<file path="src/rtl/wr_arb_pkg.sv">
// Shared types and helpers for the FIFO write-port arbiter.
package wr_arb_pkg;

    typedef enum logic {
        IDLE  = 1'b0,
        BURST = 1'b1
    } arb_state_e;

    localparam int STALL_CNT_W = 16;
    localparam int MAX_REQ     = 8;

    // Lowest set bit wins; callers only pass one-hot or zero vectors.
    function automatic logic [2:0] onehot_to_idx(input logic [MAX_REQ-1:0] oh);
        logic [2:0] idx;
        idx = '0;
        for (int i = MAX_REQ - 1; i >= 0; i--) begin
            if (oh[i]) idx = 3'(i);
        end
        return idx;
    endfunction

endpackage

</file>
<file path="src/rtl/wr_port_arbiter_if.sv">
// Requester-side and FIFO-side write signals of the arbiter, bundled.
interface wr_port_arbiter_if #(
    parameter int NUM_REQ   = 4,
    parameter int DATA_SIZE = 8
);
    import wr_arb_pkg::*;

    logic [NUM_REQ-1:0]           req_valid;
    logic [NUM_REQ*DATA_SIZE-1:0] req_data;
    logic [NUM_REQ-1:0]           req_ack;
    logic [NUM_REQ-1:0]           gnt;
    logic                         wr_full;
    logic                         wr_inc;
    logic [DATA_SIZE-1:0]         wr_data;

    modport master (
        input  req_valid, req_data, wr_full,
        output req_ack, gnt, wr_inc, wr_data
    );

    modport slave (
        output req_valid, req_data, wr_full,
        input  req_ack, gnt, wr_inc, wr_data
    );

endinterface

</file>
<file path="src/rtl/wr_port_arbiter_rr_pick.sv">
// Round-robin pick: first valid requester at or after rr_ptr, circularly.
module rr_pick
    import wr_arb_pkg::*;
#(
    parameter int NUM_REQ = 4,
    localparam int IDX_W  = $clog2(NUM_REQ)
) (
    input  logic [NUM_REQ-1:0] req_valid,
    input  logic [IDX_W-1:0]   rr_ptr,
    output logic [NUM_REQ-1:0] winner,
    output logic               any_req
);

    logic [NUM_REQ-1:0] rot;
    logic [NUM_REQ-1:0] pe;
    logic               found;

    // Rotate so rr_ptr lands at bit 0, take the lowest set bit, rotate back.
    always_comb begin
        rot    = '0;
        pe     = '0;
        winner = '0;
        found  = 1'b0;
        for (int i = 0; i < NUM_REQ; i++) begin
            int j;
            j = i + int'(rr_ptr);
            if (j >= NUM_REQ) j = j - NUM_REQ;
            rot[i] = req_valid[j];
        end
        for (int i = 0; i < NUM_REQ; i++) begin
            if (rot[i] && !found) begin
                pe[i] = 1'b1;
                found = 1'b1;
            end
        end
        for (int i = 0; i < NUM_REQ; i++) begin
            int j;
            j = i + int'(rr_ptr);
            if (j >= NUM_REQ) j = j - NUM_REQ;
            winner[j] = pe[i];
        end
    end

    assign any_req = |req_valid;

endmodule

</file>
<file path="src/rtl/wr_port_arbiter.sv">
// Round-robin, burst-holding arbiter for the async FIFO write port.
// Optional stall counter output enabled by defining WR_ARB_STALL_CNT_EN.
module wr_port_arbiter
    import wr_arb_pkg::*;
#(
    parameter int NUM_REQ   = 4,
    parameter int DATA_SIZE = 8,
    parameter int MAX_BURST = 4
) (
    input  logic                   wr_clk,
    input  logic                   wr_rst,
    wr_port_arbiter_if.master      bus
`ifdef WR_ARB_STALL_CNT_EN
    ,
    output logic [STALL_CNT_W-1:0] stall_cnt
`endif
);

    localparam int IDX_W = $clog2(NUM_REQ);
    localparam int CNT_W = $clog2(MAX_BURST) + 1;
    localparam logic [CNT_W-1:0] LAST_BEAT = CNT_W'(MAX_BURST - 1);
    localparam logic [IDX_W-1:0] LAST_IDX  = IDX_W'(NUM_REQ - 1);

    arb_state_e         state_q;
    logic [NUM_REQ-1:0] gnt_q;
    logic [CNT_W-1:0]   burst_cnt_q, burst_cnt_d;
    logic [IDX_W-1:0]   rr_ptr_q, rr_ptr_d;

    logic [NUM_REQ-1:0] winner;
    logic               any_req;
    logic [IDX_W-1:0]   g_idx;
    logic               granted;
    logic               g_valid;
    logic               accept;

    rr_pick #(.NUM_REQ(NUM_REQ)) u_rr_pick (
        .req_valid (bus.req_valid),
        .rr_ptr    (rr_ptr_q),
        .winner    (winner),
        .any_req   (any_req)
    );

    assign g_idx   = IDX_W'(onehot_to_idx(MAX_REQ'(gnt_q)));
    assign granted = |gnt_q;
    assign g_valid = granted & bus.req_valid[g_idx];
    // Full is registered in the FIFO, so gating on it here never loses a word.
    assign accept  = g_valid & ~bus.wr_full;

    assign bus.gnt     = gnt_q;
    assign bus.wr_inc  = accept;
    assign bus.req_ack = accept ? gnt_q : '0;
    assign bus.wr_data = granted ? bus.req_data[g_idx*DATA_SIZE +: DATA_SIZE] : '0;

    assign burst_cnt_d = burst_cnt_q + 1'b1;
    assign rr_ptr_d    = (g_idx == LAST_IDX) ? '0 : g_idx + 1'b1;

    always_ff @(posedge wr_clk or negedge wr_rst) begin
        if (!wr_rst) begin
            state_q     <= IDLE;
            gnt_q       <= '0;
            burst_cnt_q <= '0;
            rr_ptr_q    <= '0;
        end else begin
            case (state_q)
                IDLE: begin
                    if (any_req) begin
                        gnt_q   <= winner;
                        state_q <= BURST;
                    end
                end
                BURST: begin
                    // Release on dropped valid or on the last beat of the burst.
                    if (!g_valid || (accept && burst_cnt_q == LAST_BEAT)) begin
                        state_q     <= IDLE;
                        gnt_q       <= '0;
                        burst_cnt_q <= '0;
                        rr_ptr_q    <= rr_ptr_d;
                    end else if (accept) begin
                        burst_cnt_q <= burst_cnt_d;
                    end
                end
                default: begin
                    state_q <= IDLE;
                    gnt_q   <= '0;
                end
            endcase
        end
    end

`ifdef WR_ARB_STALL_CNT_EN
    logic                   stall;
    logic [STALL_CNT_W-1:0] stall_cnt_q;

    assign stall     = (state_q == BURST) & g_valid & bus.wr_full;
    assign stall_cnt = stall_cnt_q;

    always_ff @(posedge wr_clk or negedge wr_rst) begin
        if (!wr_rst) begin
            stall_cnt_q <= '0;
        end else if (stall && stall_cnt_q != {STALL_CNT_W{1'b1}}) begin
            stall_cnt_q <= stall_cnt_q + 1'b1;
        end
    end
`endif

endmodule
</file>
<file path="src/flat_wrapper.sv">
// flat-port wrapper written by rule: the top's interface ports become plain ports
module wr_port_arbiter_flat import wr_arb_pkg::*;
#(
    parameter int NUM_REQ   = 4,
    parameter int DATA_SIZE = 8,
    parameter int MAX_BURST = 4
)
  (wr_clk, wr_rst, bus_req_valid, bus_req_data, bus_wr_full, bus_req_ack, bus_gnt, bus_wr_inc, bus_wr_data);
  wr_port_arbiter_if #(.NUM_REQ(NUM_REQ), .DATA_SIZE(DATA_SIZE)) bus_i ();
  input  logic wr_clk;
  input  logic wr_rst;
  input wire logic [$bits(bus_i.req_valid)-1:0] bus_req_valid;
  input wire logic [$bits(bus_i.req_data)-1:0] bus_req_data;
  input wire logic [$bits(bus_i.wr_full)-1:0] bus_wr_full;
  output wire logic [$bits(bus_i.req_ack)-1:0] bus_req_ack;
  output wire logic [$bits(bus_i.gnt)-1:0] bus_gnt;
  output wire logic [$bits(bus_i.wr_inc)-1:0] bus_wr_inc;
  output wire logic [$bits(bus_i.wr_data)-1:0] bus_wr_data;
  assign bus_i.req_valid = bus_req_valid;
  assign bus_i.req_data = bus_req_data;
  assign bus_i.wr_full = bus_wr_full;
  assign bus_req_ack = bus_i.req_ack;
  assign bus_gnt = bus_i.gnt;
  assign bus_wr_inc = bus_i.wr_inc;
  assign bus_wr_data = bus_i.wr_data;
  wr_port_arbiter #(.NUM_REQ(NUM_REQ), .DATA_SIZE(DATA_SIZE), .MAX_BURST(MAX_BURST)) u_core (.wr_clk(wr_clk), .wr_rst(wr_rst), .bus(bus_i));
endmodule
</file>
<file path="config.mk">
export PLATFORM = ihp-sg13g2
export DESIGN_NAME = wr_port_arbiter_flat
export DESIGN_NICKNAME = d
export VERILOG_FILES = /design/src/rtl/wr_arb_pkg.sv /design/src/rtl/wr_port_arbiter_if.sv /design/src/rtl/wr_port_arbiter_rr_pick.sv /design/src/rtl/wr_port_arbiter.sv /design/src/flat_wrapper.sv
export SDC_FILE = /design/constraint.sdc
export NUM_CORES = 1
export LEC_CHECK = 0
export BUFFER_PORTS_ARGS = -buffer_cell sg13g2_buf_2
export CAP_MARGIN = 20
export CORE_AREA = 20 20 83 86
export DETAILED_ROUTE_END_ITERATION = 12
export DIE_AREA = 0 0 103 106
export GPL_TIMING_DRIVEN = 0
export HOLD_SLACK_MARGIN = 0.06
export PLACE_DENSITY = 0.72
export SLEW_MARGIN = 10
export SYNTH_ARGS = -nofsm -noshare
export SYNTH_HDL_FRONTEND = slang
export SYNTH_SLANG_ARGS = --single-unit
</file>
<file path="constraint.sdc">
create_clock -name wr_clk -period 1.7 [get_ports wr_clk]
set_clock_uncertainty 0.1 [all_clocks]
set_input_delay 0.17 -clock wr_clk [delete_from_list [all_inputs] [get_ports wr_clk]]
set_output_delay 0.17 -clock wr_clk [all_outputs]
set_load 0.05 [all_outputs]
</file>
# == Word level (Yosys, flattened, before mapping) ==
# Index checks and enable logic that the tools add are counted.
# totals
inputBits,39
word_cells,105
ff_bits,10
out_inout_bits,17
# classes
n_addsub,9
bitwise_logic,5
n_shift,1
eq_ne,4
n_mux,50
n_lt_le_gt_ge,13
reduce_logical,19
# op_table
operator,n
$ge A32 B1 Y1 const B,4
$lt A32 B4 Y1 const B,4
$mux W32,4
$shiftx A32 B6 Y8,1
$mux W1,21
$bwmux W4,3
$mux W4,3
$sub A3 B3 Y4 const B,3
$bmux W1 S2,5
$mux W2,5
$ge A3 B3 Y1 const B,3
$demux W1 S2,4
$logic_and A1 B1 Y1,8
$mux W8,1
$pmux W4 S2,1
$reduce_or A4 Y1,2
$add A2 B2 Y3 const A,2
$mux W3,2
$reduce_and A2 Y1,3
$and A4 B4 Y4,1
$logic_not A1 Y1,4
$sub A2 B3 Y4 const B,1
$add A1 B2 Y3 const A,1
$add A3 B1 Y3 const B,1
12 further kinds,14

# == Longest topological paths before layout ==
# Gate-level depths: netlist (run 1).
# depth
depth_word,18
mapped_depth,6
ltp_nobuf,5

# == By module ==
# From an unflattened synthesis (run 1), not the netlist that was laid out.
# hier_totals
cells_unflattened,115
hier_area_um2,1696.4
# by_module_without_submodules
mod,cells_each,seq_area_each_um2,area_per_inst_um2,instances
wr_port_arbiter,93,489.9,1498.7,1
rr_pick,22,0.0,197.8,1

# == Worst setup path after synthesis (run 1) ==
# No wires, ideal clock.
# synth_timing
kind,register -> output
from,"register u_core.gnt_q[1], in the netlist u_core.bus.gnt[1]"
to,output bus_req_ack[0]
arrival_ps,1398
path_slack_ps,32
t_required_ps,1430
path_stages_with_launch,5
path_buffers,0
path_cell_list,dfrbpq_1 -> nor2b_1 -> a221oi_1 -> a21oi_1 -> and2_1
# synth_via
elab_chain_len,7
elab_cells_between_ends,8
classes_between,5 x mux; 2 x bitwise; 1 x reduce/logical
# synth_rtl
item,line_no,rtl
start: declaration,wr_port_arbiter.sv:25,logic [NUM_REQ-1:0] gnt_q;
start signal: assignment,wr_port_arbiter.sv:67,gnt_q <= winner;
$mux W2 (2 in series),wr_arb_pkg.sv:17,if (oh[i]) idx = 3'(i);
$bmux W1 S2,wr_port_arbiter.sv:45,assign g_valid = granted & bus.req_valid[g_idx];
$mux W1 (not written as such),wr_port_arbiter.sv:45,
$and A1 B1 Y1 *,wr_port_arbiter.sv:45,
$and A1 B1 Y1 *,wr_port_arbiter.sv:47,assign accept = g_valid & ~bus.wr_full;
net bus_wr_inc,flat_wrapper.sv:17,output wire logic [$bits(bus_i.wr_inc)-1:0] bus_wr_inc;
$mux W4 *,wr_port_arbiter.sv:51,assign bus.req_ack = accept ? gnt_q : '0;
end: declaration,flat_wrapper.sv:15,output wire logic [$bits(bus_i.req_ack)-1:0] bus_req_ack;
# The timed path passes the listed nets; every way through them passes the cells marked *. The select of a mux whose other input is x is not followed.

# == Worst setup path after layout (run 1) ==
# layout_timing
from,"register u_core.gnt_q[0], in the netlist u_core.bus.gnt[0]"
to,output bus_wr_data[6]
# layout_via
elab_chain_len,3
elab_cells_between_ends,4
classes_between,1 x shift; 2 x mux; 1 x reduce/logical
# layout_rtl
item,line_no,rtl
$mux W2,wr_arb_pkg.sv:17,
$shiftx A32 B6 Y8,wr_port_arbiter.sv:52,assign bus.wr_data = granted ? bus.req_data[g_idx*DATA_SIZE +: DATA_SIZE] : '0;
$mux W8 *,wr_port_arbiter.sv:52,
end: declaration,flat_wrapper.sv:18,output wire logic [$bits(bus_i.wr_data)-1:0] bus_wr_data;
# Mark *: on every way between the ends. The rest lies on a longest branch, timed or not.

==> results.rst, run 1 <==
.. list-table::
   :header-rows: 1

   * - Metric
     - Value
   * - Latest clock arrival within the worst-skew pair
     - 0.15 ns
   * - Inserted Diodes
     - 0
   * - First-pass DRT Iterations
     - 4
   * - Post-synthesis register bit count
     - 10
   * - Leading cell types in the layout, fill and taps excluded
     - sg13g2_buf_2 (59), sg13g2_nor2b_1 (12), sg13g2_o21ai_1 (12)
   * - Core footprint
     - 3770 um^2
   * - Clock Pin Slew Worst Setup and Hold Paths
     - 0.05 ns
   * - Arr. time, crit path
     - 1.32 ns
   * - Number of distinct library cells after synthesis
     - 22
   * - Number of input and output port buffers inserted
     - 55
   * - Die width
     - 103 um
   * - Final period demand of the worst path
     - 1.59 ns
   * - Net Switching
     - 715 uW
   * - Worst hold slack
     - slightly below 0.1 ns
   * - Flop pwr share
     - between 20% and 30%
   * - Tapcell count
     - 0
   * - Overall die area
     - 10900 um^2
   * - Share of the yosys chip area belonging to registers
     - 31.4%
   * - Count of nets after finishing
     - 205
   * - Leakage power
     - 0.111 uW
   * - Area of the mapped netlist
     - 1560 um^2
   * - Final count of negative-setup-slack endpoints
     - 0
   * - Total negative slack for setup checks
     - 0 ns
   * - Htree depth
     - 1
   * - Share of layout cells above drive strength 1
     - between 30 and 40%
   * - Unrepaired setup endpoints after global routing
     - no
   * - Endpoint of the worst-slack reg-to-reg timing path
     - u_core.rr_ptr_q[1]
   * - Most common cell after layout, fill and taps aside
     - sg13g2_buf_2
   * - Iter 0 DRT Violations
     - 32
   * - Power after layout
     - 1670 uW
   * - Number of global-route vias before repair
     - 977
   * - Synthesized Nets
     - roughly 140
   * - Kind of start point of the critical path
     - flop
   * - Minimum setup slack among reg-to-reg paths
     - 0.24 ns
   * - Total global routing track utilization
     - approximately 5.2%
   * - Max-cap violations
     - 0
   * - Total half-perimeter wirelength after legalization and detailed placement
     - 3770 um
   * - Period Utilization, post-route
     - between 90 and 100%
   * - Layout-stage area growth over the synthesis result
     - 36.5%
   * - I/O Pins
     - between 50 and 60
   * - Final weighted congestion in routability-driven placement
     - 0.531
   * - Maximum buffer depth of the clock tree
     - 2
   * - Total congestion overflow after global routing
     - 0
   * - First-pass GRT wire length
     - 6260 um
   * - Worst setup margin
     - roughly 0.11 ns
   * - Average detailed-routed wire length per instance
     - ~26 um
   * - Maximum net fanout on the critical path
     - 8
   * - Fmax
     - 628 MHz
   * - Kind of critical path
     - flop to output port
   * - Syn avg cell area
     - 15.3 um^2
   * - Power density over cell area
     - ~800 nW/um^2
   * - Vertical die dimension
     - 106 um
   * - Number of nets still failing antenna checks after routing
     - 0
   * - Total number of clock tree sinks
     - 10
   * - Max-fanout violation count
     - 0
   * - Critical Path Sink Type
     - output port
   * - Routed vias/inst
     - 5.57
   * - Part of the power in combinational logic
     - between 60% and 70%
   * - Internal power contribution
     - 958 uW
   * - Final Max Slew Viols
     - 0
   * - Std cell rows
     - 16
   * - Final Hold Violating Endpoints
     - 0
   * - Post-Syn Instances
     - 102
   * - Register area
     - 492 um^2
   * - Worst slew slack as a fraction of its limit
     - 87.9%
   * - Required time at the worst-slack endpoint
     - 1.43 ns
   * - Post-route DRC violation count
     - 0
   * - Wirelength, routed
     - 4300 um
   * - Initial Utilization
     - 41.4%
   * - TritonCTS clock tree
     - done
   * - Post-Route Utilization
     - 56.5%
   * - Combined area of the multi-input logic cells
     - approximately 1000 um^2
   * - Status
     - finished, final reports clean
   * - Number of vias after detailed routing
     - 913
   * - Minimum setup slack after placement
     - 0.0235 ns
   * - Filler Cell Count
     - 235
   * - Number of warning messages in the yosys log
     - 1
   * - Measured slew at the worst slew-check pin
     - 0.302 ns
   * - Root Driver
     - sg13g2_buf_2
   * - Worst Hold Class
     - input port to asynchronous set/reset pin
   * - Num CTS Buffers
     - 3
   * - Number of antenna violations at the first check in global routing
     - 0
   * - Share of power burned in the clock network
     - 4.6%
   * - Maximum number of pins on one net before global-route repair
     - 9
   * - Fraction of power spent switching nets
     - a little over two fifths
   * - Number of cells on the worst reg-to-reg path
     - 6
   * - Critical R2R Launch
     - u_core.bus.gnt[0]
   * - Highest ir drop seen on vdd
     - 5.41 mV
[critical path: stages (launching register included)]
cell and delay (ns):
sg13g2_dfrbpq_1 0.19, sg13g2_buf_1 0.15, sg13g2_nor2_1 0.10, sg13g2_buf_4 0.10
sg13g2_buf_4 0.15, sg13g2_mux4_1 0.25, sg13g2_nor2b_1 0.08, sg13g2_buf_2 0.14
[worst max path at each step]
stage	start	to	slack, ns
3_3_place_gp	u_core.bus.gnt[0]	bus_req_ack[2]	0.32
4_1_cts	u_core.bus.gnt[2]	bus_wr_data[6]	0.008
2_1_floorplan	u_core.bus.gnt[1]	bus_req_ack[0]	0.03
5_1_grt	u_core.bus.gnt[0]	bus_req_ack[3]	0.005
3_5_place_dp	u_core.bus.gnt[2]	bus_wr_data[6]	0.02
6_report	u_core.bus.gnt[0]	bus_wr_data[6]	0.11
[kinds of logic (layout without fill, tap and decap cells)]
group | count (synthesis) | count (layout) | synth area share (%)
AOI/OAI and AO/OA | 27 | 27 | 16.8
DFF | 10 | 10 | 31.4
and+or+nand+nor | 43 | 43 | 25.0
buffers and inverters | 12 | 74 | 4.99
muxes | 10 | 10 | 21.8
[registers in the layout (all words and copies together), names as in the netlist]
name and flops:
u_core.bus.gnt 4, u_core.state_q 1, u_core.rr_ptr_q 2, u_core.burst_cnt_q 3
[through the flow]
stage	cells	cell area, um^2
floorplan	102	1560
global placement	157	2060
detailed placement	161	2090
CTS	164	2120
global route	164	2130
finish	164	2130
[synth_stat cells]
cell | number | area [um^2]
sg13g2_nand3_1 | 3 | 27.2
sg13g2_dfrbpq_1 | 10 | 490
sg13g2_nand4_1 | 2 | 21.8
sg13g2_a21oi_1 | 11 | 99.8
sg13g2_buf_2 | 1 | 9.07
sg13g2_nand3b_1 | 1 | 12.7
sg13g2_nand2_1 | 6 | 43.5
sg13g2_mux4_1 | 8 | 305
sg13g2_o21ai_1 | 12 | 109
sg13g2_a221oi_1 | 2 | 29.0
sg13g2_buf_4 | 1 | 14.5
sg13g2_nor4_1 | 2 | 21.8
sg13g2_nor2b_1 | 12 | 109
sg13g2_nor2_2 | 1 | 10.9
sg13g2_a21o_1 | 2 | 25.4
sg13g2_nand2b_2 | 1 | 14.5
sg13g2_mux2_1 | 2 | 36.3
sg13g2_or2_1 | 3 | 27.2
sg13g2_inv_1 | 10 | 54.4
sg13g2_and2_1 | 7 | 63.5
sg13g2_nand2b_1 | 1 | 9.07
sg13g2_nor2_1 | 4 | 29.0
[metal layers]
layer | GRT usage, % | vias up | wire [um]
Metal4 | 0 | 0 | 44
Metal1 | - | 508 | -
Metal5 | 0 | - | 0
Metal2 | 14.5 | 399 | 2590
Metal3 | 7.47 | 6 | 1660
[cell type report]
cell class,instances,area share [%]
plain buffers,2,1.11
flip-flops and latches,10,23.1
clock buffers,3,1.28
repair buffers,59,25.1
inverters,10,2.55
multi-input cells,80,46.9
[power groups by stage]
| stage | Sequential (uW) | Clock [uW] | Combinational, uW |
|---|---|---|---|
| floorplan | 511 | 0 | 805 |
| global placement | 484 | 0 | 1070 |
| detailed placement | 479 | 0 | 1110 |
| CTS | 475 | 78.0 | 1110 |
| global route | 486 | 86.3 | 1180 |
| finish | 477 | 76.8 | 1120 |
[repair_timing]
item | 4_1_cts | 5_1_grt
setup endpoints to repair | 8 | 12
resized for setup | 1 | 3
cloned | 0 | 0
hold buffers | 0 | 0
setup buffers | 0 | 0
Power figures use the tool's default switching activity.
==> run 2, diff against run 1 <==
--- a/config.mk
+++ b/config.mk
@@ -5,14 +5,15 @@
 export SDC_FILE = /design/constraint.sdc
 export NUM_CORES = 1
 export LEC_CHECK = 0
+export ABC_AREA = 1
 export BUFFER_PORTS_ARGS = -buffer_cell sg13g2_buf_2
 export CAP_MARGIN = 20
-export CORE_AREA = 20 20 83 86
+export CORE_MARGIN = 20
+export CORE_UTILIZATION = 55
 export DETAILED_ROUTE_END_ITERATION = 12
-export DIE_AREA = 0 0 103 106
 export GPL_TIMING_DRIVEN = 0
 export HOLD_SLACK_MARGIN = 0.06
-export PLACE_DENSITY = 0.72
+export PLACE_DENSITY = 0.88
 export SLEW_MARGIN = 10
 export SYNTH_ARGS = -nofsm -noshare
 export SYNTH_HDL_FRONTEND = slang
==> run 2 against run 1 <==
Net effect: via count up 97%; hold slack worse by 0.024 ns; routed wire length increased by 76%; combinational power grew 90%; first-iteration DRC count grew to 6.1 times the previous value; non-clock buffer count grew 24; synthesized cell count grew 97%; largest power group unchanged.
==> results.rst, run 2 <==
.. list-table::
   :header-rows: 1

   * - Metric
     - Value
   * - Status
     - finished, final reports clean
   * - Count of nets after finishing
     - 324 (+58%)
   * - Post-Syn Instances
     - 201 (+97%)
   * - Initial Utilization
     - 60.8% (+19 points)
   * - Largest area contributor in the netlist
     - sg13g2_dfrbpq_1
   * - Power after layout
     - 2730 uW (+63%)
   * - Worst Hold Class
     - input port to asynchronous set/reset pin
   * - Number of global-route vias before repair
     - 1483 (+52%)
   * - Clock Pin Slew Worst Setup and Hold Paths
     - 0.07 ns (+0.02 ns)
   * - Maximum net fanout on the critical path
     - 8 (unchanged)
   * - Arr. time, crit path
     - 1.42 ns (+0.10 ns)
   * - Cell types with the highest counts after synthesis
     - sg13g2_nand3_1 (39), sg13g2_nand2b_1 (33), sg13g2_nand2_1 (30)
   * - Number of flip-flops in the largest register
     - 4 (unchanged)
   * - Total number of clock tree sinks
     - 10 (unchanged)
   * - Tapcell count
     - 0 (unchanged)
   * - Area of the mapped netlist
     - 2130 um^2 (+37%)
   * - Maximum number of pins on one net before global-route repair
     - 9 (unchanged)
   * - Share of layout cells above drive strength 1
     - 33.6% (-6.1 points)
   * - Critical R2R Launch
     - u_core.rr_ptr_q[0]
   * - Most common cell after layout, fill and taps aside
     - sg13g2_buf_2
   * - Maximum buffer depth of the clock tree
     - 2 (unchanged)
   * - Htree depth
     - 1 (unchanged)
   * - Ys flop type
     - sg13g2_dfrbpq_1
   * - Highest routed metal layer
     - Metal5
   * - Num CTS Buffers
     - 3 (unchanged)
   * - Measured slew at the worst slew-check pin
     - 0.252 ns (-0.0509 ns)
   * - Number of input and output port buffers inserted
     - 55 (unchanged)
   * - Required time at the worst-slack endpoint
     - 1.43 ns (about the same)
   * - Final Hold Violating Endpoints
     - 0 (unchanged)
   * - Fmax
     - 593 MHz (-5.6%)
   * - Number of warning messages in the yosys log
     - 1 (unchanged)
   * - Metal2 layer wirelength in the final routing
     - 3660 um (+41%)
   * - Std cell rows
     - 15 (-1)
   * - Power density over cell area
     - 898 nW/um^2 (+14%)
   * - First-pass DRT Iterations
     - 4 (unchanged)
   * - Highest ir drop seen on vdd
     - 9.47 mV (+75%)
   * - CTS Hold Bufs
     - 0 (unchanged)
   * - Combined area of the multi-input logic cells
     - 1460 um^2 (+46%)
   * - Unrepaired setup endpoints after global routing
     - yes
   * - Max-fanout violation count
     - 0 (unchanged)
   * - Leading cell types by total area after synthesis
     - sg13g2_dfrbpq_1 (23%), sg13g2_nand3_1 (17%), sg13g2_nand2b_1 (14%)
   * - Post-route DRC violation count
     - 0 (unchanged)
   * - Metal4 Wirelength
     - 997 um (+2200%)
   * - Inserted Diodes
     - 0 (unchanged)
   * - I/O Pins
     - 56 (unchanged)
   * - CP Capture Point
     - bus_wr_data[5]
   * - Average detailed-routed wire length per instance
     - 26.8 um (+2.2%)
   * - First-pass GRT wire length
     - 9600 um (+53%)
   * - Final Max Slew Viols
     - 0 (unchanged)
   * - Worst slew slack as a fraction of its limit
     - 90.0% (+2.0 points)
   * - Number of nets still failing antenna checks after routing
     - 0 (unchanged)
   * - Number of cells on the worst reg-to-reg path
     - 10 (+4)
   * - Most used standard cell by instance count after synthesis
     - sg13g2_nand3_1
   * - Metal3 wirelength from detailed routing
     - 2850 um (+72%)
   * - Total global routing track utilization
     - 8.10% (+2.9 points)
   * - Routed vias/inst
     - 6.36 (+14%)
   * - Syn avg cell area
     - 10.6 um^2 (-31%)
   * - Total congestion overflow after global routing
     - 0 (unchanged)
   * - Latest clock arrival within the worst-skew pair
     - 0.17 ns (+0.02 ns)
   * - Root Driver
     - sg13g2_buf_2
   * - Wirelength, routed
     - 7580 um (+76%)
   * - Filler Cell Count
     - 139 (-41%)
   * - Overall die area
     - 10500 um^2 (-4.2%)
   * - Kind of critical path
     - flop to output port
   * - Number of distinct library cells after synthesis
     - 22 (unchanged)
   * - Minimum setup slack among reg-to-reg paths
     - 0.23 ns (about the same)
   * - Post-synth top area share
     - 23.0% (-8.4 points)
   * - Post-synthesis register bit count
     - 10 (unchanged)
   * - Leading cell types in the layout, fill and taps excluded
     - sg13g2_buf_2 (53), sg13g2_nand3_1 (39), sg13g2_nand2b_1 (33)
   * - Post-Layout Inst Area
     - 3040 um^2 (+43%)
   * - TritonCTS clock tree
     - done
   * - Register area
     - 497 um^2 (+1.1%)
   * - Iter 0 DRT Violations
     - 194 (+510%)
   * - Start point of the critical path
     - u_core.bus.gnt[3]
   * - Leakage power
     - 0.0586 uW (-47%)
   * - Critical Path Sink Type
     - output port
   * - Final weighted congestion in routability-driven placement
     - 0.582 (+9.6%)
   * - Total half-perimeter wirelength after legalization and detailed placement
     - 4720 um (+25%)
   * - Vertical die dimension
     - 102 um (-3.5%)
   * - Die width
     - 102 um (-0.69%)
   * - Core footprint
     - 3510 um^2 (-7.0%)
   * - Kind of start point of the critical path
     - flop
   * - Number of vias after detailed routing
     - 1799 (+97%)
   * - Final count of negative-setup-slack endpoints
     - 0 (unchanged)
   * - Max-cap violations
     - 0 (unchanged)
   * - Number of antenna violations at the first check in global routing
     - 0 (unchanged)
   * - Synthesized Nets
     - 240 (+70%)
   * - Layout-stage area growth over the synthesis result
     - 42.4%
   * - Endpoint of the worst-slack reg-to-reg timing path
     - u_core.bus.gnt[3]
   * - Final period demand of the worst path
     - 1.69 ns (+0.0948 ns)
   * - Share of the yosys chip area belonging to registers
     - 23.0% (-8.4 points)
   * - Period Utilization, post-route
     - 99.2% (+5.6 points)
   * - Placed inst area
     - 2690 um^2 (+29%)
[run 2: cell count changes in the layout (fill, tap and decap cells not counted), sizes merged, moves of 12 or more]
cell	change
inv	+12
buf	+24
nand2b	+31
nand2	+31
nor2	+14
nand3	+36
[run 2: logic make-up after synthesis]
logic type,count (synthesis),share of synthesized area [%]
AND/OR/NAND/NOR,137,55.4
AO/OA/AOI/OAI,25,10.6
flip-flops,10,23.0
XOR/XNOR,1,0.680
buffers and inverters,28,10.3
[run 2: per-stage QoR]
step | utilization [%] | hold slack (ns) | setup WS [ns] | setup TNS (ns) | instances
after floorplan | - | 0.165 | -0.0919 | -0.367 | 201
after global placement | 75.0 | 0.179 | 0.261 | 0 | 256
after detailed placement | 76.6 | 0.180 | -0.0697 | -0.291 | 264
after CTS | 80.7 | 0.0742 | 0.00317 | 0 | 268
after global routing | 86.6 | 0.0583 | -0.0611 | -0.431 | 283
final | 86.6 | 0.0724 | 0.0141 | 0 | 283
[run 2: critical path: stages (launching register included)]
cell and delay, ns:
sg13g2_dfrbpq_2 0.23, sg13g2_buf_1 0.09, sg13g2_nand2_2 0.05, sg13g2_nand2_2 0.04, sg13g2_nand2_2 0.07, sg13g2_buf_8 0.10, sg13g2_buf_1 0.09, sg13g2_buf_2 0.14
sg13g2_nand2b_1 0.08, sg13g2_nand3_1 0.10, sg13g2_a21oi_1 0.08, sg13g2_buf_2 0.16
[run 2: final cells by class]
class	instances	area share [%]
Multi-Input combinational cell	163	48.0
Timing Repair Buffer	80	27.6
Sequential cell	10	16.4
Inverter	22	4.42
Buffer	5	2.75
Clock buffer	3	0.896
[run 2: per-layer routing]
layer | vias up | GRT usage (%)
Metal4 | 8 | 0
Metal2 | 812 | 22.4
Metal1 | 821 | -
Metal3 | 158 | 11.4
Metal5 | - | 0
[run 2: worst min-delay path by stage]
stage / cells after the start / to / slack (ns)
floorplan: 2 / u_core.burst_cnt_q[2] / 0.16
global placement: 2 / u_core.burst_cnt_q[2] / 0.18
detailed placement: 2 / u_core.burst_cnt_q[2] / 0.18
CTS: 1 / u_core.burst_cnt_q[2] / 0.07
global route: 1 / u_core.burst_cnt_q[2] / 0.06
finish: 1 / u_core.burst_cnt_q[2] / 0.07
[run 2: what timing repair did]
item                       4_1_cts  5_1_grt
pin swaps                        1        7
gates cloned                     0        0
gates resized for setup         25       16
setup endpoints to repair       15       12
setup buffers                    1       16
[run 2: report_power, final]
group | internal (uW) | total (uW) | switching (uW)
Combinational | 781 | 2130 | 1350
Sequential | 446 | 502 | 56.4
Clock | 35.4 | 94.0 | 58.6
==> run 3, diff against run 2 <==
--- a/config.mk
+++ b/config.mk
@@ -6,7 +6,7 @@
 export NUM_CORES = 1
 export LEC_CHECK = 0
 export ABC_AREA = 1
-export BUFFER_PORTS_ARGS = -buffer_cell sg13g2_buf_2
+export BUFFER_PORTS_ARGS = -buffer_cell sg13g2_buf_1
 export CAP_MARGIN = 20
 export CORE_MARGIN = 20
 export CORE_UTILIZATION = 55
@@ -14,6 +14,7 @@
 export GPL_TIMING_DRIVEN = 0
 export HOLD_SLACK_MARGIN = 0.06
 export PLACE_DENSITY = 0.88
+export RECOVER_POWER = 50
 export SLEW_MARGIN = 10
 export SYNTH_ARGS = -nofsm -noshare
 export SYNTH_HDL_FRONTEND = slang
==> run 3 against run 2 <==
Net effect: utilization fell by 4.5 points; power fell by 3.9%; register-to-register slack got worse by 0.05 ns; clock-buffer cell count did not move; critical path type unchanged; first-iteration DRC count fell by 13%; highest routed layer is now Metal4; sequential power barely moved; critical path depth rose by 2; worst setup slack got worse by 0.0052 ns; final area fell by 5.2%.
==> results.rst, run 3 (synthesis results as in run 2) <==
.. list-table::
   :header-rows: 1

   * - Metric
     - Value
   * - Cell chain of the critical path
     - nor2_2 > nor2b_2 > buf_8 > buf_8 > inv_4 > buf_8 > nand3_1 > nand2_2 > nand2_2 > nor2_2 > inv_4 > nor2_2 > buf_8
   * - Minimum setup slack among reg-to-reg paths
     - 0.18 ns (-0.05 ns)
   * - Post-route DRC violation count
     - 0 (unchanged)
   * - Maximum net fanout on the critical path
     - 8 (unchanged)
   * - Num CTS Buffers
     - 3 (unchanged)
   * - Most repeated library cell on the critical path
     - sg13g2_buf_8
   * - Clock Pin Slew Worst Setup and Hold Paths
     - 0.06 ns (about the same)
   * - Number of antenna violations at the first check in global routing
     - 0 (unchanged)
   * - Endpoint of the worst-slack reg-to-reg timing path
     - u_core.burst_cnt_q[1]
   * - Std cell rows
     - 15 (unchanged)
   * - Htree depth
     - 1 (unchanged)
   * - Number of cells on the worst reg-to-reg path
     - 15 (+5)
   * - Period Utilization, post-route
     - 99.5% (+0.31 points)
   * - TritonCTS clock tree
     - done
   * - Max-cap violations
     - 0 (unchanged)
   * - Total negative slack for setup checks
     - 0 ns (unchanged)
   * - Number of input and output port buffers inserted
     - 55 (unchanged)
   * - Worst Hold Class
     - input port to asynchronous set/reset pin
   * - Latest clock arrival within the worst-skew pair
     - 0.16 ns (about the same)
   * - Critical R2R Launch
     - u_core.bus.gnt[0]
   * - Worst slew slack as a fraction of its limit
     - 90.0% (about the same)
   * - Share of layout cells above drive strength 1
     - 18.4% (-15 points)
   * - Layout-stage area growth over the synthesis result
     - 35.0%
   * - Leading cell types in the layout, fill and taps excluded
     - sg13g2_buf_1 (54), sg13g2_nand3_1 (39), sg13g2_nand2b_1 (33)
   * - First-pass GRT wire length
     - 9420 um (-1.9%)
   * - Most common cell after layout, fill and taps aside
     - sg13g2_buf_1
   * - I/O Pins
     - 56 (unchanged)
   * - Final Hold Violating Endpoints
     - 0 (unchanged)
   * - Number of flip-flops in the largest register
     - 4 (unchanged)
   * - Maximum buffer depth of the clock tree
     - 2 (unchanged)
   * - First-pass DRT Iterations
     - 4 (unchanged)
   * - Total global routing track utilization
     - 7.90% (-0.20 points)
   * - Measured slew at the worst slew-check pin
     - 0.251 ns (-0.000488 ns)
   * - Worst hold slack
     - 0.119 ns (+0.0461 ns)
   * - CTS Hold Bufs
     - 0 (unchanged)
   * - Leakage power
     - 0.0626 uW (+6.8%)
   * - Wirelength, routed
     - 6660 um (-12%)
   * - Iter 0 DRT Violations
     - 169 (-13%)
   * - Count of nets after finishing
     - 313 (-3.4%)
   * - Number of global-route vias before repair
     - 1457 (-1.8%)
   * - Worst setup margin
     - 0.00889 ns (-0.00521 ns)
   * - Maximum number of pins on one net before global-route repair
     - 9 (unchanged)
   * - Final weighted congestion in routability-driven placement
     - 0.578 (-0.58%)
   * - Tapcell count
     - 0 (unchanged)
   * - Filler Cell Count
     - 150 (+7.9%)
   * - Number of nets still failing antenna checks after routing
     - 0 (unchanged)
   * - Core footprint
     - 3510 um^2 (unchanged)
   * - Final period demand of the worst path
     - 1.69 ns (+0.00521 ns)
   * - Final Max Slew Viols
     - 0 (unchanged)
   * - Critical Path Sink Type
     - output port
   * - Final count of negative-setup-slack endpoints
     - 0 (unchanged)
   * - Highest ir drop seen on vdd
     - 5.84 mV (-38%)
   * - Vertical die dimension
     - 102 um (unchanged)
   * - Total number of clock tree sinks
     - 10 (unchanged)
   * - Cell at the slowest stage of the critical path
     - sg13g2_dfrbpq_2
   * - Crit path largest cell delay
     - 0.22 ns (about the same)
   * - Arr. time, crit path
     - 1.42 ns (about the same)
   * - Total congestion overflow after global routing
     - 0 (unchanged)
   * - Kind of critical path
     - flop to output port
   * - Routed vias/inst
     - 6.03 (-5.1%)
   * - Required time at the worst-slack endpoint
     - 1.43 ns (about the same)
   * - Die width
     - 102 um (unchanged)
   * - Root Driver
     - sg13g2_buf_2
   * - Minimum setup slack after placement
     - -0.127 ns (-0.0573 ns)
   * - Total half-perimeter wirelength after legalization and detailed placement
     - 4580 um (-3.0%)
   * - Average detailed-routed wire length per instance
     - 24.5 um (-8.6%)
   * - Fmax
     - 591 MHz (-0.31%)
   * - Status
     - finished, final reports clean
   * - Initial Utilization
     - 60.8% (unchanged)
   * - Max-fanout violation count
     - 0 (unchanged)
   * - Inserted Diodes
     - 0 (unchanged)
   * - Power density over cell area
     - 910 nW/um^2 (+1.4%)
   * - Overall die area
     - 10500 um^2 (unchanged)
   * - Kind of start point of the critical path
     - flop
   * - Number of vias after detailed routing
     - 1641 (-8.8%)
[run 3: cell types whose count changed in the layout (fill, tap and decap cells not counted), moves of 2 or more]
cell / previous run / this run
sg13g2_buf_1: 21 / 54
sg13g2_buf_2: 53 / 6
sg13g2_buf_4: 4 / 6
sg13g2_buf_8: 9 / 11
sg13g2_nand2_1: 28 / 30
sg13g2_nand2_2: 9 / 7
[run 3: per-layer routing]
metal | vias to the layer above | routed length [um] | share of wire, % | track usage, %
Metal1 | 802 | - | - | -
Metal2 | 748 | 3500 | 53 | 22.3
Metal3 | 91 | 2540 | 38 | 10.8
Metal4 | 0 | 624 | 9.4 | 0
Metal5 | - | 0 | 0 | 0
[run 3: through the flow]
| stage | util [%] | cell area, um^2 | total power (uW) | cells |
|---|---|---|---|---|
| final | 82.1 | 2880 | 2620 | 272 |
| after global routing | 82.1 | 2880 | 2770 | 272 |
| after CTS | 78.2 | 2750 | 2330 | 268 |
| after detailed placement | 73.8 | 2590 | 2150 | 264 |
| after global placement | 72.1 | 2530 | 2080 | 256 |
| after floorplan | - | 2130 | 1760 | 201 |
[run 3: critical path: cells and delay by family, from the launching register on]
kind / cells / cell delay, ns
buffers and inverters: 6 / 0.43
DFF: 1 / 0.22
and+or+nand+nor: 7 / 0.59
[run 3: power breakdown]
part / total [uW] / internal [uW] / switching (uW)
registers: 499 / 447 / 52.4
logic: 2040 / 746 / 1290
clock network: 84.6 / 35.2 / 49.4
total: 2620 / 1230 / 1390
[run 3: area by class of cell]
type	count	area (um^2)	area share, %
repair buffers	68	673	23.4
clock buffers	3	27.2	0.945
flip-flops and latches	10	497	17.3
inverters	22	134	4.66
plain buffers	6	92.5	3.21
multi-input cells	163	1460	50.6
[run 3: timing repair]
item                       in CTS  in global routing
setup buffers                   1                  4
cloned                          0                  0
hold endpoints to repair        0                  0
resized for setup              34                 18
pin swaps                       1                  6
setup endpoints to repair      12                 12
[run 3: worst max path at each step]
stage | slack (ns) | startpoint | end | cells past startpoint
CTS | 0.003 | u_core.bus.gnt[1] | bus_req_ack[0] | 13
global placement | 0.23 | u_core.bus.gnt[2] | bus_wr_data[2] | 10
finish | 0.009 | u_core.bus.gnt[2] | bus_req_ack[1] | 13
floorplan | -0.09 | u_core.bus.gnt[1] | bus_req_ack[3] | 10
detailed placement | -0.13 | u_core.bus.gnt[2] | bus_req_ack[0] | 13
global route | -0.04 | u_core.bus.gnt[0] | bus_req_ack[1] | 13
